**config.mk**
```make
export PLATFORM = asap7
export DESIGN_NAME = fx_div16_seq
export DESIGN_NICKNAME = d
export VERILOG_FILES = /design/src/rtl/fx_div16_seq.sv
export SDC_FILE = /design/constraint.sdc
export NUM_CORES = 1
export LEC_CHECK = 0
export BUFFER_PORTS_ARGS = -buffer_cell BUFx3_ASAP7_75t_R
export CAP_MARGIN = 30
export CORE_MARGIN = 1.5
export CORE_UTILIZATION = 35
export CORNER = BC
export CTS_CLUSTER_DIAMETER = 10
export CTS_CLUSTER_SIZE = 20
export DETAILED_ROUTE_END_ITERATION = 12
export HOLD_SLACK_MARGIN = 12.0
export PLACE_DENSITY = 0.62
export SYNTH_ARGS = -nofsm -noshare
export SYNTH_HDL_FRONTEND = slang
export SYNTH_SLANG_ARGS = --single-unit
```
**constraint.sdc**
```tcl
# times in ps, capacitances in fF
create_clock -name clk -period 465 [get_ports clk]
set_input_delay 139.5 -clock clk [delete_from_list [all_inputs] [get_ports clk]]
set_output_delay 139.5 -clock clk [all_outputs]
set_load 10 [all_outputs]
```
**src/rtl/fx_div16_seq.sv**
```systemverilog
// rtl/fx_div16_seq.sv - sequential Q1.15 fixed-point divider, O = sat(trunc(A*2^FW / B))
// Optional macro FX_DIV_ROUND_EN: extra guard iteration, round half away from zero.
`timescale 1ns/1ps
module fx_div16_seq #(
    parameter int QW = 12,
    parameter int FW = 15
) (
    input  logic          clk,
    input  logic          rst,
    input  logic          start,
    input  logic [QW-1:0] A,
    input  logic [15:0]   B,
    output logic          busy,
    output logic          done,
    output logic [QW-1:0] O,
    output logic          sat,
    output logic          dz
);

`ifdef FX_DIV_ROUND_EN
    localparam int GB = 1;
`else
    localparam int GB = 0;
`endif
    localparam int DW = QW + FW;
    localparam int N  = DW + GB;
    localparam int CW = $clog2(N);
    localparam logic [DW:0]   POS_LIM = (DW+1)'((1 << (QW-1)) - 1);
    localparam logic [DW:0]   NEG_LIM = (DW+1)'(1 << (QW-1));
    localparam logic [QW-1:0] O_POS   = {1'b0, {(QW-1){1'b1}}};
    localparam logic [QW-1:0] O_NEG   = {1'b1, {(QW-1){1'b0}}};

    typedef enum logic [1:0] {S_IDLE, S_CALC, S_FIX} state_t;
    state_t state, state_nxt;

    logic [DW-1:0] dvd;
    logic [15:0]   rem;
    logic [15:0]   dsr;
    logic [N-1:0]  quo;
    logic [CW-1:0] cnt;
    logic          neg;

    logic [QW-1:0] a_mag;
    logic [16:0]   trial;
    logic          ge;
    logic [DW:0]   q_mag;
    logic [QW-1:0] q_low;
    logic [QW-1:0] q_signed;

    always_ff @(posedge clk or posedge rst) begin
        if (rst) state <= S_IDLE;
        else     state <= state_nxt;
    end

    always_comb begin
        state_nxt = state;
        busy      = (state != S_IDLE);
        case (state)
            S_IDLE:  if (start) state_nxt = (B == 16'd0) ? S_FIX : S_CALC;
            S_CALC:  if (cnt == '0) state_nxt = S_FIX;
            S_FIX:   state_nxt = S_IDLE;
            default: state_nxt = S_IDLE;
        endcase
    end

    always_comb begin
        a_mag = A[QW-1] ? (~A + 1'b1) : A;
        trial = {rem, dvd[DW-1]};
        ge    = (trial >= {1'b0, dsr});
`ifdef FX_DIV_ROUND_EN
        // quo[0] is the first bit below the LSB; adding it rounds the magnitude
        q_mag = {1'b0, quo[N-1:1]} + {{DW{1'b0}}, quo[0]};
`else
        q_mag = {1'b0, quo};
`endif
        q_low    = q_mag[QW-1:0];
        q_signed = neg ? (~q_low + 1'b1) : q_low;
    end

    always_ff @(posedge clk or posedge rst) begin
        if (rst) begin
            dvd  <= '0;
            rem  <= '0;
            dsr  <= '0;
            quo  <= '0;
            cnt  <= '0;
            neg  <= 1'b0;
            done <= 1'b0;
            O    <= '0;
            sat  <= 1'b0;
            dz   <= 1'b0;
        end else begin
            done <= 1'b0;
            case (state)
                S_IDLE: if (start) begin
                    neg <= A[QW-1];
                    dvd <= {a_mag, {FW{1'b0}}};
                    dsr <= B;
                    rem <= '0;
                    quo <= '0;
                    cnt <= CW'(N - 1);
                end
                S_CALC: begin
                    dvd <= dvd << 1;
                    rem <= ge ? 16'(trial - {1'b0, dsr}) : trial[15:0];
                    quo <= {quo[N-2:0], ge};
                    cnt <= cnt - 1'b1;
                end
                S_FIX: begin
                    done <= 1'b1;
                    if (dsr == 16'd0) begin
                        O   <= neg ? O_NEG : O_POS;
                        sat <= 1'b1;
                        dz  <= 1'b1;
                    end else if (!neg && q_mag > POS_LIM) begin
                        O   <= O_POS;
                        sat <= 1'b1;
                        dz  <= 1'b0;
                    end else if (neg && q_mag > NEG_LIM) begin
                        O   <= O_NEG;
                        sat <= 1'b1;
                        dz  <= 1'b0;
                    end else begin
                        O   <= q_signed;
                        sat <= 1'b0;
                        dz  <= 1'b0;
                    end
                end
                default: ;
            endcase
        end
    end

endmodule

```
==> flow_summary_export.csv, run 1 <==
group,metric,value,unit
outcome,outcome,"finished clean",
yosys,synth_comb_area_leader,"compound AO/OA/AOI/OAI gates",
placement,placed_cell_area,93.88,µm²
hold_path,hold_class,"reg2reg",
hold_path,hold_depth,1,
yosys,synth_top_area_share,0.4194,
global_routing,grt.m3_usage,0.1202,
placement,gp_congestion,0.5523,
yosys,synth-xor-area-share,0.09302,
clocking,worstSkewPairLatency,50,ps
worst_setup_path,worst_setup_path_end_kind,"output port",
clocking,numCtsBuffers,9,
detailed_routing,via_per_inst,7.284,
sta,final.setup.tns,0,ps
floorplan,dieArea,345.2,µm²
global_routing,use_m2,0.1432,
cells_and_area,area_delta_synth_final,12.29,%
cells_and_area,seqCellArea,35.63,µm²
global_routing,grt.total_usage,0.06026,
sta,max_freq,2.976,GHz
global_routing,grt_max_degree,54,
clocking,holdBufCountCts,0,
cells_and_area,n_antenna_cell,0,
detailed_routing,drt-total-wl,1714,µm
floorplan,start_util,0.3550,
worst_setup_path,reg2reg_slack,156,ps
power,powerDensity,19500,mW/mm²
placement,place.port_buffers,46,
clocking,cts_root_buf,"BUFx4",
sta,worst_pin_slew,180.6,ps
hold_path,worstHoldStart,"O[11]",
sta,relSlewSlack,0.4357,
sta,skew,4.138,ps
global_routing,grt-busiest-layer,"M2",
worst_setup_path,timing.rr.end,"rem[15]",
detailed_routing,drc,0,
clocking,htree_levels,3,
yosys,synth_ff_type,"DFFASRHQNx1",
floorplan,rows,57,
sta,rsz0062_at_grt,"false",
floorplan,coreArea,239.3,µm²
global_routing,grt_pass1_vias,5302,
sta,period_minus_slack,336.0,ps
clocking,cts_tree,"done",
yosys,synth-simple-area-share,0.1488,
yosys,ys_seq_area_frac,0.4194,
run,drv_cap,0,
worst_setup_path,r2r_cells,8,
clocking,ctsLongestPathBuffers,2,
worst_setup_path,worst-path-max-fanout,20,
clocking,clock-sinks,94,
worst_setup_path,start_kind,"flop",
worst_setup_path,cp.required,326,ps
floorplan,die_w,18.58,µm
cells_and_area,multi_input_area,43.92,µm²
yosys,synth_compound_area_frac,0.2612,
cells_and_area,fillCellCount,1152,
yosys,syn_inst,560,
yosys,syn-cell-area,84.96,µm²
detailed_routing,firstDrtPassIters,4,
yosys,synth_fa_ha_area_frac,0.01321,
yosys,synthDistinctLibCells,46,
sta,period_share,0.7225,
floorplan,die_h,18.58,µm
worst_setup_path,worstSetupPathType,"reg2out",
yosys,synth_area_leaders,"DFFASRHQNx1 42%, XNOR2x2 7.4%, OAI22x1 5.3%, OA21x2 4.9%, AO21x1 3.7%",
sta,hold_viol,0,
detailed_routing,wl_per_cell,2.153,µm
yosys,ys_seq_elements,94,
worst_setup_path,r2r-start,"dsr[6]",
global_routing,overflow,0,
sta,setup_viol,0,
detailed_routing,vias,5798,
worst_setup_path,arrival,196,ps
clocking,cts_setup_buffers,0,
yosys,synthArstFlopShare,1.000,
placement,dp_hpwl,1253,µm
yosys,syn_avg_cell_area,0.1517,µm²
clocking,post_cts_resized,0,
floorplan,io_pins,47,
global_routing,grt_pass1_wl,2729,µm
sta,maxSlewViolCount,0,
detailed_routing,ant_nets,0,
power,ir_drop,4.940,mV
yosys,yosys_warnings,1,
hold_path,hold_path_end,"O[11]",
power,leakage,47.96,nW
cells_and_area,layout-drive-gt1-share,0.3299,
clocking,path_clk_slew,21,ps
yosys,yosysTopAreaCell,"DFFASRHQNx1",
detailed_routing,drtIter0Drc,124,
global_routing,gr-usage-m4,0.01411,
cells_and_area,nNetsFinal,711,
cells_and_area,fin_area,95.40,µm²
[logic make-up (layout without fill, tap and decap cells)]
kind of cell	Yosys count	in the layout
adder cells (fa/ha/maj)	8	8
AND/OR/NAND/NOR	135	135
other	1	94
buffers and inverters	91	120
XOR/XNOR	49	49
AO/OA/AOI/OAI	182	182
flip-flops	94	94
[routing by layer]
layer / share of wire / wire length [µm]
M5: 0.024 / 41
M2: 0.40 / 693
M4: 0.079 / 135
M6: 0 / 0
M7: 0 / 0
M3: 0.49 / 843
[power breakdown]
part / switching [mW] / internal, mW
Sequential: 0.151 / 0.412
Combinational: 0.565 / 0.558
Clock: 0.107 / 0.0670
Total: 0.823 / 1.04
[worst max-delay path by stage]
stage / start / endpoint / slack [ps]
after floorplan: A[4] / dvd[25] / 144
after global placement: A[3] / dvd[25] / 127
after detailed placement: A[3] / dvd[25] / 125
after CTS: state[1] / busy / 130
after global routing: state[1] / busy / 121
final: state[1] / busy / 129
[critical path, cell delays in order (launching register included)]
cell	delay, ps
DFFASRHQNx1	96
NAND2x1	22
BUFx3	25
[registers in the layout, summed over array words and instances, names as in the netlist]
name and count:
O 12, done 1, cnt 5, dsr 16, rem 16, sat 1, quo 27, dvd 12
dz 1, state 2, neg 1
[cell usage after synthesis (all sizes together), types with 6 or more instances]
library cell  instances
AND2                 31
AO221                11
NAND2                25
OA211                 9
AND3                 15
AND5                  6
XNOR2                41
INV                  56
MAJ                   7
OR2                   8
AOI21                 6
AO32                 14
DFFASRHQN            94
OA21                 41
OAI22                31
AND4                 10
BUF                  35
AO21                 36
XOR2                  8
OR4                   7
NOR2                 12
OR3                  18
OAI21                14
[cells in the final DEF, fill, tap and decap left out, types with 12 or more instances in the layout]
cell type,synthesis,final
AO32x1,14,14
AND3x1,14,14
INVx1,56,55
NAND2x1,25,24
NOR2x1,12,12
OAI22x1,31,31
XNOR2x2,39,39
OA21x2,41,41
AND2x2,29,29
DFFASRHQNx1,94,94
BUFx3,3,49
OAI21x1,14,14
OR3x1,17,17
AO21x1,36,36
TIEHIx1,1,94
[area by class of cell]
| class | count | share of cell area |
|---|---|---|
| inverters | 56 | 0.02583 |
| multi-input cells | 374 | 0.4603 |
| well taps | 114 | 0.03485 |
| clock buffers | 10 | 0.01207 |
| tie cells | 94 | 0.04310 |
| clock inverters | 4 | 0.003821 |
| flip-flops and latches | 94 | 0.3735 |
| repair buffers | 50 | 0.04646 |
[stage by stage]
step           hold slack (ps)  std cells  total power [mW]    util  setup WS [ps]
5_1_grt                  39.54        796             1.924  0.3986          120.7
4_1_cts                  38.74        796             1.863  0.3986          129.8
6_report                 38.16        796             1.860  0.3986          129.0
3_5_place_dp             38.35        782             1.693  0.3922          124.9
3_3_place_gp             37.49        782             1.681  0.3922          126.9
2_1_floorplan            36.26        653             1.591       -          143.6
Note: power is estimated with default switching activity, not from simulation.
==> run 2: changes to the inputs <==
--- a/config.mk
+++ b/config.mk
@@ -5,6 +5,7 @@
 export SDC_FILE = /design/constraint.sdc
 export NUM_CORES = 1
 export LEC_CHECK = 0
+export ABC_AREA = 1
 export BUFFER_PORTS_ARGS = -buffer_cell BUFx3_ASAP7_75t_R
 export CAP_MARGIN = 30
 export CORE_MARGIN = 1.5
==> constraint.sdc (replaced) <==
# times in ps, capacitances in fF
create_clock -name clk -period 310 [get_ports clk]
set_input_delay 93 -clock clk [delete_from_list [all_inputs] [get_ports clk]]
set_output_delay 93 -clock clk [all_outputs]
set_load 10 [all_outputs]
==> run 2 against run 1 <==
Global-route usage decreased by 0.099 points. Sequential power increased by 55%. Highest routed layer unchanged. Largest power group unchanged. Critical path type unchanged. Final area increased by 10%.
==> flow_summary_export.csv, run 2 <==
group,metric,value,unit
outcome,outcome,"finished clean",
hold_path,hold_class,"reg2reg",
sta,period_share,0.9295,
cells_and_area,top_register,"quo",
sta,holdWs,38.51,ps
global_routing,grt_pass1_vias,5812,
floorplan,start_util,0.3581,
detailed_routing,drtIter0Drc,110,
cells_and_area,layout-drive-gt1-share,0.1766,
detailed_routing,drc,0,
sta,final.setup.tns,0,ps
detailed_routing,ant_nets,0,
clocking,worstSkewPairLatency,52,ps
yosys,ys_seq_area_frac,0.3843,
yosys,yosys_warnings,1,
sta,maxSlewViolCount,0,
yosys,synth_comb_area_leader,"compound AO/OA/AOI/OAI gates",
yosys,synth_fa_ha_area_frac,0.005032,
yosys,synth-xor-area-share,0.06746,
clocking,holdBufCountCts,0,
sta,setup_viol,0,
worst_setup_path,arrival,195,ps
clocking,post_cts_resized,0,
yosys,synth-simple-area-share,0.2018,
worst_setup_path,r2r_cells,8,
detailed_routing,vias,6287,
detailed_routing,via_per_inst,6.576,
yosys,syn_inst,703,
yosys,synth_area_leaders,"DFFASRHQNx1 38%, OAI21x1 9.3%, NOR2x1 7.5%, NAND2x1 6.8%, XOR2x2 5.7%",
yosys,synth_most_common_cell,"INVx1",
yosys,synth_ff_type,"DFFASRHQNx1",
floorplan,dieArea,371.5,µm²
worst_setup_path,cp.required,217,ps
worst_setup_path,worst-path-max-fanout,15,
floorplan,rows,59,
power,leakage,50.17,nW
yosys,synth_top_area_share,0.3843,
sta,max_freq,3.470,GHz
global_routing,overflow,0,
cells_and_area,mostFrequentLayoutCell,"INVx1",
clocking,cts_setup_buffers,0,
clocking,numCtsBuffers,9,
yosys,synth_top_cells_by_count,"113 x INVx1, 94 x DFFASRHQNx1, 80 x NOR2x1",
cells_and_area,nNetsFinal,865,
yosys,yosysTopAreaCell,"DFFASRHQNx1",
power,ir_drop,8.274,mV
sta,hold_viol,0,
sta,period_minus_slack,288.2,ps
clocking,cts_root_buf,"BUFx4",
cells_and_area,area_delta_synth_final,13.54,%
global_routing,grt_max_degree,52,
detailed_routing,firstDrtPassIters,4,
yosys,syn_avg_cell_area,0.1319,µm²
clocking,cts_tree,"done",
cells_and_area,largest_reg_flops,27,
detailed_routing,wl_m4,109,µm
global_routing,grt_pass1_wl,2883,µm
sta,worst_pin_slew,108.1,ps
placement,place.port_buffers,46,
clocking,clock-sinks,94,
detailed_routing,routed.top_layer,"M5",
floorplan,io_pins,47,
placement,gp_congestion,0.5311,
power,powerDensity,36480,mW/mm²
cells_and_area,final_cell_mix,"112 x INVx1, 94 x DFFASRHQNx1, 94 x TIEHIx1",
worst_setup_path,reg2reg_slack,41,ps
cells_and_area,fillCellCount,1352,
cells_and_area,n_antenna_cell,0,
global_routing,grt.total_usage,0.05927,
clocking,ctsLongestPathBuffers,2,
yosys,synthDistinctLibCells,34,
sta,rsz0062_at_grt,"false",
sta,relSlewSlack,0.6623,
floorplan,coreArea,258.9,µm²
floorplan,die_w,19.28,µm
detailed_routing,wl_m3,820,µm
worst_setup_path,start_kind,"flop",
run,drv_cap,0,
placement,dp_hpwl,1343,µm
cells_and_area,largest_registers,"quo: 27 flops, dsr: 16 flops, rem: 16 flops",
sta,skew,4.675,ps
floorplan,die_h,19.28,µm
detailed_routing,m2Wirelength,794,µm
detailed_routing,wl_per_cell,1.838,µm
yosys,synthArstFlopShare,1.000,
worst_setup_path,worstSetupPathType,"reg2out",
yosys,syn-cell-area,92.71,µm²
yosys,ys_seq_elements,94,
clocking,htree_levels,3,
yosys,synth_compound_area_frac,0.2598,
detailed_routing,drt-total-wl,1757,µm
clocking,path_clk_slew,24,ps
worst_setup_path,worst_setup_path_end_kind,"output port",
hold_path,hold_depth,1,
[run 2: cell types whose count changed in the layout (fill, tap and decap cells not counted), sizes merged, moves of 32 or more]
cell	delta
OA21	-32
XNOR2	-35
NOR2	+69
INV	+59
NAND2	+47
AOI21	+33
OAI21	+60
[run 2: final timing paths]
path,start,endpoint
max reg2reg,dsr[6],quo[0]
min in group asynchronous,rst,O[2]
max in group asynchronous,rst,rem[8]
max,state[0],busy
min reg2reg,cnt[3],cnt[3]
min,cnt[3],cnt[3]
[run 2: final cells by class]
cell class              instances  area, µm²  share of cell area
multi-input cells             462      49.51              0.4704
clock inverters                 6      1.108             0.01053
repair buffers                 57      5.220             0.04958
flip-flops and latches         94      35.63              0.3385
clock buffers                  10      1.152             0.01094
well taps                     118      3.441             0.03269
tie cells                      94      4.112             0.03906
inverters                     115      5.088             0.04834
[run 2: power by group]
group / switching [mW] / leakage [nW] / internal (mW) / total (mW)
combinational: 1.56 / 38.4 / 1.12 / 2.68
sequential: 0.209 / 10.3 / 0.661 / 0.870
clock: 0.183 / 1.47 / 0.111 / 0.294
[run 2: through the flow]
step	setup slack (ps)	std cells	util	cell area, µm²	total power [mW]
finish	21.85	956	0.4066	105.3	3.840
global route	11.94	956	0.4066	105.3	4.009
CTS	19.26	956	0.4066	105.3	3.859
detailed placement	48.87	940	0.3978	103.0	3.570
global placement	49.26	940	0.3978	103.0	3.561
floorplan	45.13	796	-	96.78	3.309
[run 2: cell families after synthesis]
kind of cell	Yosys count
XOR/XNOR	39
other	1
buffers and inverters	146
adder cells (fa/ha/maj)	3
AND/OR/NAND/NOR	202
AO/OA/AOI/OAI	218
flip-flops	94
[run 2: critical path, stage by stage (launching register included)]
cell and delay, ps:
DFFASRHQNx1 80, AND2x2 34, INVx1 7, BUFx3 21
[run 2: layer usage]
metal	vias to the layer above	track usage
M7	-	0
M6	0	0
M5	0	0.01301
M4	36	0.01474
M3	238	0.1094
M2	3549	0.1536
M1	2464	-
